**src/rtl/mem_stage.sv**
```systemverilog
// mem_stage: MIPS memory-access stage with req/ack data bus and MEM/WB register.
// Formats loads/stores, stalls upstream while a bus access is open, aborts on timeout.
//
// Ports:
//   clk, rst (async, active low)
//   EXE/MEM in : valid_in, alu_res_in, store_data_in, pc8_in, mem_re_in,
//                mem_we_in, mem_size_in, mem_sign_in, wdata_src_in,
//                reg_we_in, reg_addr_in
//   bus        : dmem_req, dmem_we, dmem_addr, dmem_be, dmem_wdata,
//                dmem_ack, dmem_rdata
//   control    : stall_out
//   MEM/WB out : wb_valid, wb_reg_we, wb_addr, wb_data, addr_err, bus_err
// Build option: MEM_STAGE_ALIGN_CHECK_EN enables misaligned-access trapping.

module mem_stage #(
  parameter int unsigned TIMEOUT = 255
) (
  input  logic        clk,
  input  logic        rst,
  input  logic        valid_in,
  input  logic [31:0] alu_res_in,
  input  logic [31:0] store_data_in,
  input  logic [31:0] pc8_in,
  input  logic        mem_re_in,
  input  logic        mem_we_in,
  input  logic [1:0]  mem_size_in,
  input  logic        mem_sign_in,
  input  logic [1:0]  wdata_src_in,
  input  logic        reg_we_in,
  input  logic [4:0]  reg_addr_in,
  output logic        dmem_req,
  output logic        dmem_we,
  output logic [31:0] dmem_addr,
  output logic [3:0]  dmem_be,
  output logic [31:0] dmem_wdata,
  input  logic        dmem_ack,
  input  logic [31:0] dmem_rdata,
  output logic        stall_out,
  output logic        wb_valid,
  output logic        wb_reg_we,
  output logic [4:0]  wb_addr,
  output logic [31:0] wb_data,
  output logic        addr_err,
  output logic        bus_err
);

  typedef enum logic {IDLE, BUS} state_t;

  localparam int CW = 10;
  localparam logic [CW-1:0] TO_LAST = CW'(TIMEOUT - 1);

  state_t        state;
  logic [CW-1:0] cnt;

  logic [31:0] l_addr;
  logic [31:0] l_pc8;
  logic [1:0]  l_size;
  logic [1:0]  l_src;
  logic        l_sign;
  logic        l_reg_we;
  logic [4:0]  l_rd;

  logic        mem_op;
  logic        aligned;
  logic        timeout_hit;
  logic [7:0]  ld_b;
  logic [15:0] ld_h;
  logic [31:0] ld_data;

  function automatic logic [3:0] lane_mask(
    input logic [1:0] sz,
    input logic [1:0] a
  );
    unique case (1'b1)
      sz == 2'b00: lane_mask = 4'b0001 << a;
      sz == 2'b01: lane_mask = a[1] ? 4'b1100 : 4'b0011;
      default:     lane_mask = 4'b1111;
    endcase
  endfunction

  function automatic logic [31:0] st_fmt(
    input logic [1:0]  sz,
    input logic [31:0] sd
  );
    unique case (1'b1)
      sz == 2'b00: st_fmt = {4{sd[7:0]}};
      sz == 2'b01: st_fmt = {2{sd[15:0]}};
      default:     st_fmt = sd;
    endcase
  endfunction

  function automatic logic [31:0] wb_pick(
    input logic [1:0]  src,
    input logic [31:0] alu,
    input logic [31:0] ld,
    input logic [31:0] pc8
  );
    unique case (1'b1)
      src == 2'b01: wb_pick = ld;
      src == 2'b10: wb_pick = pc8;
      default:      wb_pick = alu;
    endcase
  endfunction

  assign mem_op = valid_in & (mem_re_in | mem_we_in);

`ifdef MEM_STAGE_ALIGN_CHECK_EN
  assign aligned = ~((mem_size_in == 2'b01 & alu_res_in[0]) |
                     (mem_size_in[1] & (|alu_res_in[1:0])));
`else
  assign aligned = 1'b1;
`endif

  assign timeout_hit = (state == BUS) & (cnt == TO_LAST);

  // Gated by rst so the stall drops the moment reset asserts.
  assign stall_out = rst &
    (((state == IDLE) & mem_op & aligned) |
     ((state == BUS) & ~dmem_ack & ~timeout_hit));

  always_comb begin
    ld_b = dmem_rdata[{l_addr[1:0], 3'b000} +: 8];
    ld_h = l_addr[1] ? dmem_rdata[31:16] : dmem_rdata[15:0];
    unique case (1'b1)
      l_size == 2'b00: ld_data = {{24{l_sign & ld_b[7]}}, ld_b};
      l_size == 2'b01: ld_data = {{16{l_sign & ld_h[15]}}, ld_h};
      default:         ld_data = dmem_rdata;
    endcase
  end

  always_ff @(posedge clk or negedge rst) begin
    if (!rst) begin
      state      <= IDLE;
      cnt        <= '0;
      l_addr     <= '0;
      l_pc8      <= '0;
      l_size     <= '0;
      l_src      <= '0;
      l_sign     <= 1'b0;
      l_reg_we   <= 1'b0;
      l_rd       <= '0;
      dmem_req   <= 1'b0;
      dmem_we    <= 1'b0;
      dmem_addr  <= '0;
      dmem_be    <= '0;
      dmem_wdata <= '0;
      wb_valid   <= 1'b0;
      wb_reg_we  <= 1'b0;
      wb_addr    <= '0;
      wb_data    <= '0;
      addr_err   <= 1'b0;
      bus_err    <= 1'b0;
    end else begin
      addr_err <= 1'b0;
      bus_err  <= 1'b0;
      unique case (state)
        IDLE: begin
          if (mem_op & aligned) begin
            state      <= BUS;
            cnt        <= '0;
            l_addr     <= alu_res_in;
            l_pc8      <= pc8_in;
            l_size     <= mem_size_in;
            l_src      <= wdata_src_in;
            l_sign     <= mem_sign_in;
            l_reg_we   <= reg_we_in;
            l_rd       <= reg_addr_in;
            dmem_req   <= 1'b1;
            dmem_we    <= mem_we_in;
            dmem_addr  <= {alu_res_in[31:2], 2'b00};
            dmem_be    <= lane_mask(mem_size_in, alu_res_in[1:0]);
            dmem_wdata <= st_fmt(mem_size_in, store_data_in);
            wb_valid   <= 1'b0;
            wb_reg_we  <= 1'b0;
          end else begin
            // Here a memory op can only be a trapped misaligned one.
            wb_valid  <= valid_in;
            wb_reg_we <= valid_in & reg_we_in & ~mem_op;
            wb_addr   <= reg_addr_in;
            wb_data   <= wb_pick(wdata_src_in, alu_res_in,
                                 ld_data, pc8_in);
`ifdef MEM_STAGE_ALIGN_CHECK_EN
            addr_err  <= mem_op;
`endif
          end
        end
        BUS: begin
          cnt <= cnt + 1'b1;
          if (dmem_ack | timeout_hit) begin
            state      <= IDLE;
            dmem_req   <= 1'b0;
            dmem_we    <= 1'b0;
            dmem_addr  <= '0;
            dmem_be    <= '0;
            dmem_wdata <= '0;
            wb_valid   <= 1'b1;
            wb_reg_we  <= l_reg_we & dmem_ack;
            wb_addr    <= l_rd;
            wb_data    <= wb_pick(l_src, l_addr, ld_data, l_pc8);
            bus_err    <= ~dmem_ack;
          end else begin
            wb_valid  <= 1'b0;
            wb_reg_we <= 1'b0;
          end
        end
        default: state <= IDLE;
      endcase
    end
  end

endmodule

```
**config.mk**
```make
export PLATFORM = ihp-sg13g2
export DESIGN_NAME = mem_stage
export DESIGN_NICKNAME = d
export VERILOG_FILES = /design/src/rtl/mem_stage.sv
export SDC_FILE = /design/constraint.sdc
export NUM_CORES = 1
export LEC_CHECK = 0
export BUFFER_PORTS_ARGS = -buffer_cell sg13g2_buf_2
export CORE_MARGIN = 18
export CORE_UTILIZATION = 45
export CTS_BUF_LIST = sg13g2_buf_4
export DETAILED_ROUTE_END_ITERATION = 12
export PLACE_DENSITY = 0.69
export SLEW_MARGIN = 10
export SYNTH_ARGS = -nofsm -noshare
export SYNTH_HDL_FRONTEND = slang
export SYNTH_SLANG_ARGS = --single-unit
```
**constraint.sdc**
```tcl
create_clock -name clk -period 1 [get_ports clk]
set_input_delay 0.05 -clock clk [delete_from_list [all_inputs] [get_ports clk]]
set_output_delay 0.05 -clock clk [all_outputs]
set_load 0.1 [all_outputs]
```
# After elaboration in Yosys (flattened, before gate mapping)
# Cells that the tools add are included.
[totals]
regBits = 196
mem_bits_rw = 0
output_inout_bits = 112
latchBits = 0
mem_bits_ro = 0
wordCells = 94
inputBits = 145
memories = 0
[classes]
n_lt_le_gt_ge = 0
eq_ne = 10
n_addsub = 1
div_mod_pow = 0
n_mux = 39
n_mul = 0
reduce_logical = 5
n_bitwise = 18
n_shift = 2
[ops]
columns = ["cell", "count"]
rows = [
  ["32-bit one-hot mux with 2 select lines", 7],
  ["32-bit 2-to-1 mux", 5],
  ["32-bit by 6-bit indexed part select with 8-bit output", 1],
  ["10-bit one-hot mux with 2 select lines", 1],
  ["16-bit 2-to-1 mux", 1],
  ["4-bit one-hot mux with 2 select lines", 2],
  ["4-bit 2-to-1 mux", 3],
  ["1-bit bitwise AND", 11],
  ["1-bit 2-to-1 mux", 11],
  ["10-bit by 1-bit adder with 10-bit output (second input constant)", 1],
  ["10-bit by 8-bit == test with 1-bit output (second input constant)", 1],
  ["10-bit 2-to-1 mux", 1],
  ["5-bit 2-to-1 mux", 2],
  ["1-bit one-hot mux with 2 select lines", 5],
  ["5-bit one-hot mux with 2 select lines", 1],
  ["2-bit by 1-bit == test with 1-bit output (second input constant)", 4],
  ["2-bit AND reduction", 3],
  ["2-bit == test (second input constant)", 2],
  ["2-bit logical NOT", 2],
  ["2-bit != test (second input constant)", 2],
  ["1-bit NOT", 4],
  ["1-bit by 2-bit << shifter with 4-bit output (first input constant)", 1],
  ["1-bit bitwise OR", 3],
  ["2-bit by 1-bit != test with 1-bit output (second input constant)", 1],
]

# Logic depth before layout (Yosys ltp)
# Gate-level depths: netlist of the first run.
[logic_depth]
ltp_word = 6
mapped_depth = 10
ltp_nobuf = 6

# Worst setup path before layout of the first run
# No wires, ideal clock.
[synth_timing]
kind = "reg2reg"
startpoint = "reg cnt[1]"
endpoint = "reg wb_data[31]"
arrival_time_ps = 1016
setup_ps = 134
path_buffers = 4
period_less_slack_ps = 1150
setup_slack_ps = -150
required_ps = 866
path_stages_with_launch = 10
path_cell_list = "dfrbpq_1 -> and4_1 -> buf_2 -> nand3_1 -> buf_4 -> and2_1 -> buf_4 -> buf_8 -> a221oi_1 -> a221oi_1"
[synth_between]
elab_chain_cells = 5
[synth_rtl]
columns = ["item", "line", "text"]
rows = [
  ["start: declaration", "53", "logic [CW-1:0] cnt;"],
  ["start signal: assignment", "188", "cnt <= cnt + 1'b1;"],
  ["10-bit by 8-bit == test with 1-bit output", "114", "assign timeout_hit = (state == BUS) & (cnt == TO_LAST);"],
  ["1-bit bitwise AND", "114", ""],
  ["1-bit bitwise OR", "189", "if (dmem_ack | timeout_hit) begin"],
  ["2-bit by 1-bit != test with 1-bit output (no line)", "-", ""],
  ["2-bit AND reduction (no line)", "-", ""],
  ["end signal: assignment", "180", "wb_data <= wb_pick(wdata_src_in, alu_res_in,"],
  ["end signal: assignment", "199", "wb_data <= wb_pick(l_src, l_addr, ld_data, l_pc8);"],
  ["end: declaration", "42", "output logic [31:0] wb_data,"],
]
# No other way between the ends.
# A chain may end at the register's enable or synchronous reset.

# Final worst setup path of the first run
[layout_timing]
startpoint = "reg cnt[2]"
endpoint = "out stall_out"
[layout_between]
elab_chain_cells = 6
[layout_rtl]
columns = ["item", "line", "text"]
rows = [
  ["10-bit by 8-bit == test with 1-bit output", "114", ""],
  ["1-bit bitwise AND", "114", ""],
  ["1-bit NOT", "119", "((state == BUS) & ~dmem_ack & ~timeout_hit));"],
  ["1-bit bitwise AND", "119", ""],
  ["1-bit bitwise OR", "118", "(((state == IDLE) & mem_op & aligned) |"],
  ["1-bit bitwise AND", "117", "assign stall_out = rst &"],
  ["end: declaration", "38", "output logic stall_out,"],
]
# No other way between the ends.

==> results.cfg, run 1 <==
[outcome]
status = finished with violations
violations = fanout limit, setup timing

[sta]
tightest_slew_ns = 0.315
fmaxAchievable_mhz = 723
period_minus_slack_ns = 1.38
timing.final.crit_share_pct = 138
setup_viol = 193
finalHoldViolCount = 0
maxSlewHeadroom_pct = 87.4
skew_ns = 0.0192
finalSetupTns_ns = -31.27
final_max_slew_viol_count = 0
worst_slack_ns = -0.383
drv_fanout = 1
rsz0062_at_grt = true
hold_ws_ns = 0.0346

[worst_setup_path]
critPathRequiredTime_ns = 0.95
crit_path_end_kind = output pin
path_buf_inv = 4
crit_fanout = 2
start_kind = flip-flop
worstPathCellList = and4_1 > nand3_1 > buf_2 > nand2_2 > inv_4 > buf_8 > and2_2 > buf_16
worstSetupPathType = flip-flop to output pin
r2r-start = cnt[2]$_DFFE_PN0P_
crit_slowest_cell = dfrbpq_2
critical-path-top-delay-family = simple AND/OR/NAND/NOR gates
crit_start = cnt[2]$_DFFE_PN0P_
max_stage_delay_ns = 0.19
arrival_ns = 1.33

[global_routing]
grt_max_degree = 17
grt_pass1_wl_mm = 82.3
antenna_found_initial = 0
grt_pass1_vias = 11200
grt_overflow = 0
groute.usage.overall_pct = 12.4

[floorplan]
core-area_sq_mm = 0.0409
die_h_um = 241
num_rows = 53
boundaryPins = 257
fp.dieW_um = 241
start_util_pct = 46.1
tap_cells = 0
die_area_sq_mm = 0.0579

[clocking]
cts_max_path_buffers = 3
clk_pin_slew_worst_paths_ns = 0.05
root_buffer = buf_4
cts_buffers = 49
htree_num_levels = 5
clk_latency_ns = 0.40
numClockSinks = 194
cts_tree = built

[routing]
via_count = 11100
dr.pass1.iters = 4
vias_per_cell = 6.31
drt_iter0_drc = 765
drt-total-wl_mm = 55.5
routedWlPerCell_um = 31.5
ant_nets = 0
route.detailed.drc = 0

[synthesis]
syn_area_per_cell_sq_um = 16.6
synth-seq-cells = 194
synthCells = 1137
seq_area_frac_synth_pct = 50.4
netlist_area_sq_mm = 0.0188
yosysWarnings = 1
synth_cell_types = 33

[job]
maxCapViolations = 0

[power]
peakVddDrop_mv = 13.1
p_per_area_mw_per_mm2 = 1010
p_leak_uw = 1.12

[layout]
nNetsFinal = 1903
most-common-layout-cells = buf_2, dfrbpq_1, o21ai_1
drive_gt1_share_pct = 26.8
syn2layout_area_growth_pct = 42.3
final_common_cell = buf_2
n_antenna_cell = 0

[placement]
place_hpwl_mm = 41.5
io_buffers = 253
gp_congestion = 0.566

[hold_path]
hold_path.class = input pin to flip-flop
hp-start = dmem_rdata[3]
routing by layer:
metal	track usage, %	part of all wire, %	vias to the layer above	wire, um
Metal1	-	-	5414	-
Metal2	30.1	49	5239	27300
Metal3	19.1	43	457	24000
Metal4	1.52	7.4	4	4110
Metal5	0	0.081	-	45
area by class of cell:
cell class,count,area (sq um)
flip-flops and latches,194,9510
inverters,68,376
clock inverters,4,21.8
tie cells,3,21.8
clock buffers,49,711
repair buffers,677,8360
fillers,1940,14100
multi-input cells,765,7800
cells in the mapped netlist:
cell / count / area, sq um
a21o_1: 69 / 876
a21oi_1: 70 / 635
a21oi_2: 1 / 14.5
a221oi_1: 50 / 726
a22oi_1: 64 / 694
and2_1: 34 / 308
and3_1: 2 / 25.4
and4_1: 3 / 43.5
buf_1: 33 / 240
buf_2: 52 / 472
buf_4: 11 / 160
buf_8: 13 / 307
dfrbpq_1: 194 / 9500
inv_1: 67 / 365
inv_2: 1 / 7.26
mux2_1: 39 / 708
nand2_1: 79 / 573
nand2_2: 2 / 21.8
nand2b_1: 17 / 154
nand3_1: 70 / 635
nand3b_1: 1 / 12.7
nand4_1: 4 / 43.5
nor2_1: 52 / 377
nor2_2: 3 / 32.7
nor2b_1: 43 / 390
nor2b_2: 1 / 12.7
nor3_1: 1 / 9.07
nor3_2: 1 / 16.3
o21ai_1: 151 / 1370
or2_1: 3 / 27.2
tielo: 1 / 7.26
xnor2_1: 2 / 29.0
xor2_1: 3 / 43.5
report_power, final:
| group | switching (uW) | internal (uW) |
|---|---|---|
| clock | 1920 | 1810 |
| combinational | 6440 | 3540 |
| sequential | 720 | 12600 |
logic make-up after synthesis:
group | after synthesis | synth area share, %
AO/OA/AOI/OAI | 405 | 22.9
other | 1 | 0.0385
XOR/XNOR | 5 | 0.385
flip-flops | 194 | 50.4
buffers and inverters | 177 | 8.22
multiplexers | 39 | 3.76
AND/OR/NAND/NOR | 316 | 14.2
worst min-delay path, stage by stage:
cell	delay, ns
buf_2	0.06
a22oi_1	0.07
inv_1	0.04
a221oi_1	0.05
a221oi_1	0.09
registers in the layout (all words and copies together), names as in the netlist:
| signal | cells |
|---|---|
| dmem_be | 4 |
| dmem_wdata | 32 |
| l_pc8 | 32 |
| dmem_req | 1 |
| l_reg_we | 1 |
| l_size | 2 |
| wb_data | 32 |
| wb_addr | 5 |
| state | 1 |
| l_addr | 32 |
| wb_reg_we | 1 |
| dmem_addr | 30 |
| cnt | 10 |
| l_sign | 1 |
| wb_valid | 1 |
| l_src | 2 |
| bus_err | 1 |
| l_rd | 5 |
| dmem_we | 1 |
stage by stage:
| stage | setup slack, ns | cell area, sq um | power (uW) | cells | utilization, % |
|---|---|---|---|---|---|
| floorplan | -0.124 | 19000 | 19600 | 1139 | - |
| global placement | -0.172 | 23200 | 22500 | 1552 | 56.7 |
| detailed placement | -0.256 | 23200 | 22700 | 1552 | 56.7 |
| CTS | -0.410 | 26500 | 26800 | 1750 | 64.9 |
| global route | -0.489 | 26800 | 28000 | 1760 | 65.6 |
| finish | -0.383 | 26800 | 27000 | 1760 | 65.6 |
worst paths after layout:
check	to	slack (ns)	cells past startpoint
setup reg to reg	wb_data[2]$_DFFE_PN0P_	-0.34	8
max in group asynchronous	dmem_wdata[20]$_DFFE_PN0P_	0.27	5
setup / recovery	stall_out	-0.38	8
hold / removal	wb_data[3]$_DFFE_PN0P_	0.03	5
hold reg to reg	wb_addr[3]$_DFFE_PN0P_	0.28	2
min in group asynchronous	dmem_addr[20]$_DFFE_PN0P_	0.33	3
repair_timing:
item / CTS / global route
pin swaps: 37 / 8
setup endpoints to repair: 151 / 156
endpoints found under the hold margin: 182 / 1
gates resized for setup: 35 / 23
hold buffers: 137 / 1
setup buffers: 9 / 9
(Power assumes the default switching activity.)
==> run 2: changes to the inputs <==
--- a/config.mk
+++ b/config.mk
@@ -10,6 +10,7 @@
 export CORE_UTILIZATION = 45
 export CTS_BUF_LIST = sg13g2_buf_4
 export DETAILED_ROUTE_END_ITERATION = 12
+export GPL_TIMING_DRIVEN = 0
 export PLACE_DENSITY = 0.69
 export SLEW_MARGIN = 10
 export SYNTH_ARGS = -nofsm -noshare
==> results.cfg, run 2 (synthesis results as in run 1) <==
[clocking]
numClockSinks = 194
cts_max_path_buffers = 3
htree_num_levels = 5
clk_latency_ns = 0.41
root_buffer = buf_4
cts_buffers = 49
cts_tree = built
clk_pin_slew_worst_paths_ns = 0.06

[global_routing]
grt_pass1_wl_mm = 91.9
grt_max_degree = 17
groute.usage.overall_pct = 14.2
grt_pass1_vias = 11600
antenna_found_initial = 0
grt_overflow = 0

[placement]
io_buffers = 249
gp_congestion = 0.565
place_hpwl_mm = 46.6
dpl-instance-area_sq_mm = 0.0221

[sta]
timing.final.crit_share_pct = 152
tightest_slew_ns = 0.327
skew_ns = 0.0153
worst_slack_ns = -0.523
setup_viol = 186
final_max_slew_viol_count = 0
maxSlewHeadroom_pct = 87.0
finalSetupTns_ns = -56.84
fmaxAchievable_mhz = 656
period_minus_slack_ns = 1.52
drv_fanout = 1
rsz0062_at_grt = true
finalHoldViolCount = 0

[routing]
ant_nets = 0
drt_iter0_drc = 1011
via_count = 11800
dr.pass1.iters = 4
drt-total-wl_mm = 64.6
route.detailed.drc = 0
routedWlPerCell_um = 36.9
vias_per_cell = 6.74

[job]
maxCapViolations = 0

[worst_setup_path]
critPathRequiredTime_ns = 1.28
reg2reg_depth = 12
worstPathCellList = and4_1 > nand3_1 > buf_4 > buf_2 > and2_1 > buf_8 > buf_8 > buf_16 > buf_8 > buf_8 > nand3_1 > o21ai_1
crit_start = cnt[3]$_DFFE_PN0P_
crit_fanout = 8
worstReg2RegEnd = dmem_wdata[24]$_DFFE_PN0P_
r2r-start = cnt[3]$_DFFE_PN0P_
max_stage_delay_ns = 0.20
crit_top_cell = buf_8
worstSetupPathType = flip-flop to flip-flop
arrival_ns = 1.81
crit_slowest_cell = and4_1
start_kind = flip-flop
crit_path_end_kind = flip-flop
r2r_setup_slack_ns = -0.52

[layout]
final_core_util_pct = 69.1
multi_input_area_sq_mm = 0.00786
seq_area_sq_mm = 0.00952
fillers = 1736
final_common_cell = buf_2
syn2layout_area_growth_pct = 49.9
most-common-layout-cells = buf_2, dfrbpq_1, o21ai_1
final_area_sq_mm = 0.0283
nNetsFinal = 1896
n_antenna_cell = 0
drive_gt1_share_pct = 29.6

[floorplan]
core-area_sq_mm = 0.0409
num_rows = 53
boundaryPins = 257
start_util_pct = 46.1
die_h_um = 241
fp.dieW_um = 241
tap_cells = 0
die_area_sq_mm = 0.0579

[hold_path]
min_path_cells = 5
hold_path.class = input pin to flip-flop
hold_end = wb_data[26]$_DFFE_PN0P_
hp-start = dmem_rdata[26]

[power]
p_per_area_mw_per_mm2 = 993
peakVddDrop_mv = 31.2
p_leak_uw = 1.10

[outcome]
violations = fanout limit, setup timing
status = finished with violations
run 2: area by class of cell:
cell class                 count  area share, %
timing repair buffer         576           28.2
buffer                        94           6.27
multi-input combinational    765           27.8
tie                            3         0.0771
clock buffer                  49           2.52
clock inverter                 3         0.0578
sequential                   194           33.7
inverter                      68           1.34
run 2: stage by stage:
step / worst slack, ns / power [uW] / cells / hold WS (ns)
global placement: -1.80 / 21900 / 1388 / 0.189
finish: -0.523 / 28100 / 1752 / 0.0364
detailed placement: -0.818 / 22200 / 1501 / 0.196
CTS: -0.391 / 27400 / 1730 / 0.00917
global route: -0.604 / 28900 / 1752 / 0.00101
floorplan: -0.124 / 19600 / 1139 / 0.106
run 2: per-layer routing:
layer	wire length (um)	track usage [%]
Metal5	48	0
Metal4	5780	1.40
Metal3	27400	21.8
Metal2	31300	35.0
run 2: critical path, delay by kind of cell, from the launching register on:
family	cells	cell delay, ns
buffers and inverters	7	0.63
AND/OR/NAND/NOR	4	0.51
flip-flops	1	0.19
AO/OA/AOI/OAI	1	0.09
run 2: timing repair:
| item | CTS | global route |
|---|---|---|
| hold buffers | 129 | 3 |
| pin swaps | 58 | 43 |
| endpoints found under the setup margin | 199 | 190 |
| endpoints found under the hold margin | 179 | 3 |
| setup buffers | 57 | 25 |
| gates resized for setup | 280 | 59 |
run 2: worst max path at each step:
stage	endpoint	slack [ns]	cells after the start
5_1_grt	stall_out	-0.60	8
6_report	dmem_wdata[24]$_DFFE_PN0P_	-0.52	12
2_1_floorplan	wb_data[31]$_DFFE_PN0P_	-0.12	9
3_3_place_gp	stall_out	-1.80	3
4_1_cts	stall_out	-0.39	8
3_5_place_dp	wb_data[27]$_DFFE_PN0P_	-0.82	10
run 2: power by group:
group	total (uW)	internal (uW)	switching, uW
Clock	3780	1810	1970
Sequential	13300	12600	698
Combinational	11000	4100	6880
==> run 3: changes to the inputs <==
--- a/config.mk
+++ b/config.mk
@@ -5,7 +5,7 @@
 export SDC_FILE = /design/constraint.sdc
 export NUM_CORES = 1
 export LEC_CHECK = 0
-export BUFFER_PORTS_ARGS = -buffer_cell sg13g2_buf_2
+export BUFFER_PORTS_ARGS = -buffer_cell sg13g2_buf_1
 export CORE_MARGIN = 18
 export CORE_UTILIZATION = 45
 export CTS_BUF_LIST = sg13g2_buf_4
==> results.cfg, run 3 (synthesis results as in run 1) <==
[global_routing]
grt_pass1_vias = 11500
grt_pass1_wl_mm = 90.1
grt_overflow = 0
grt-busiest-layer = Metal2
use_metal3_pct = 21.5
grt_use_metal2_pct = 33.6
grt_use_metal4_pct = 1.69
antenna_found_initial = 0
groute.usage.overall_pct = 13.8
grt_max_degree = 17

[worst_setup_path]
worstSetupPathType = flip-flop to flip-flop
crit_slowest_cell = dfrbpq_2
critPathRequiredTime_ns = 1.25
r2r_setup_slack_ns = -0.42
worstPathCellList = and4_1 > nand3_1 > buf_4 > nand2_2 > buf_1 > buf_8 > buf_8 > buf_16 > buf_16 > buf_16 > nor2_2 > a221oi_1
cp.depth = 12
reg2reg_depth = 12
critical-path-top-delay-family = buffers and inverters
crit_start = state$_DFF_PN0_
crit_top_cell = buf_16
crit_path_end_kind = flip-flop
start_kind = flip-flop
path_buf_inv = 7
r2r-start = state$_DFF_PN0_
arrival_ns = 1.67
max_stage_delay_ns = 0.22
crit_fanout = 8

[sta]
finalSetupTns_ns = -47.80
fmaxAchievable_mhz = 703
timing.final.crit_share_pct = 142
maxSlewHeadroom_pct = 86.6
worst_slack_ns = -0.422
tightest_slew_ns = 0.336
final_max_slew_viol_count = 0
skew_ns = 0.0173
rsz0062_at_grt = true
drv_fanout = 1
setup_viol = 190
finalHoldViolCount = 0
period_minus_slack_ns = 1.42

[clocking]
cts_buffers = 49
cts_tree = built
htree_num_levels = 5
cts_max_path_buffers = 3
numClockSinks = 194
root_buffer = buf_4
clk_latency_ns = 0.41
clk_pin_slew_worst_paths_ns = 0.05

[power]
p_total_uw = 28100
swShare_pct = 33.9
switching_power_uw = 9530
p_leak_uw = 1.08
seqPwrFrac_pct = 47.4
p_per_area_mw_per_mm2 = 994
clock_power_share_pct = 13.3
peakVddDrop_mv = 17.3
combPwrFrac_pct = 39.3
p_int_uw = 18600

[floorplan]
core-area_sq_mm = 0.0409
die_h_um = 241
boundaryPins = 257
num_rows = 53
fp.dieW_um = 241
die_area_sq_mm = 0.0579
start_util_pct = 46.1
tap_cells = 0

[routing]
ant_nets = 0
route.detailed.drc = 0
vias_per_cell = 6.66
dr.pass1.iters = 4
routedWlPerCell_um = 36.0
drt-total-wl_mm = 63.1
via_count = 11700
drt_iter0_drc = 1011

[hold_path]
hp-start = dmem_rdata[11]
min_path_cells = 3
hold_path.class = input pin to flip-flop

[layout]
drive_gt1_share_pct = 22.5
most-common-layout-cells = buf_1, dfrbpq_1, o21ai_1
nNetsFinal = 1897
syn2layout_area_growth_pct = 50.0
fillers = 1791
final_common_cell = buf_1
n_antenna_cell = 0

[placement]
gp_congestion = 0.571
place_hpwl_mm = 46.0
dp_worst_setup_slack_ns = -0.802
io_buffers = 249

[outcome]
status = finished with violations
violations = fanout limit, setup timing

[job]
maxCapViolations = 0
-- run 3: changes by cell type in the layout (fill, tap and decap cells not counted), sizes merged --
cell and change:
buf +8, dlygate4sd3 -7
-- run 3: layer usage --
layer | wire, um | vias to the layer above
Metal2 | 30100 | 5582
Metal5 | 30 | -
Metal3 | 27500 | 669
Metal4 | 5490 | 6
Metal1 | - | 5415
-- run 3: cell type report --
type	instances	area, sq um	area share (%)
Clock buffer	49	711	2.52
Multi-Input combinational cell	765	7880	27.9
Buffer	96	1820	6.44
Clock inverter	3	16.3	0.0578
Inverter	68	377	1.34
Tie cell	3	21.8	0.0770
Sequential cell	194	9530	33.7
Timing Repair Buffer	575	7910	28.0
-- run 3: power by group through the flow --
stage	clock network, uW	registers (uW)	logic (uW)
global placement	0	13500	8210
detailed placement	0	13400	8570
floorplan	0	16500	3100
finish	3740	13300	11000
CTS	3690	13200	10200
global route	4030	13400	11500
-- run 3: tightest hold or removal path, delay by kind of cell --
family | cells | cell delay [ns]
compound gates | 2 | 0.23
buf+inv | 1 | 0.09
-- run 3: worst paths after layout --
kind	to
max	wb_data[19]$_DFFE_PN0P_
min	wb_data[3]$_DFFE_PN0P_
max reg2reg	wb_data[19]$_DFFE_PN0P_
min reg2reg	wb_addr[3]$_DFFE_PN0P_
max in group asynchronous	wb_data[10]$_DFFE_PN0P_
min in group asynchronous	l_pc8[20]$_DFFE_PN0P_
-- run 3: timing repair --
item | in CTS | in global routing
setup endpoints to repair | 313 | 315
pin swaps | 54 | 59
hold buffers | 125 | 0
endpoints found under the hold margin | 179 | 0
setup buffers | 57 | 38
gates resized for setup | 292 | 201
-- run 3: metrics by stage --
step	cells	hold slack [ns]	utilization, %	cell area [sq um]
floorplan	1139	0.106	-	19000
CTS	1731	0.00772	66.3	27100
detailed placement	1502	0.220	52.9	21600
global placement	1388	0.215	50.9	20800
global route	1753	0.00614	69.1	28300
finish	1753	0.0321	69.1	28300
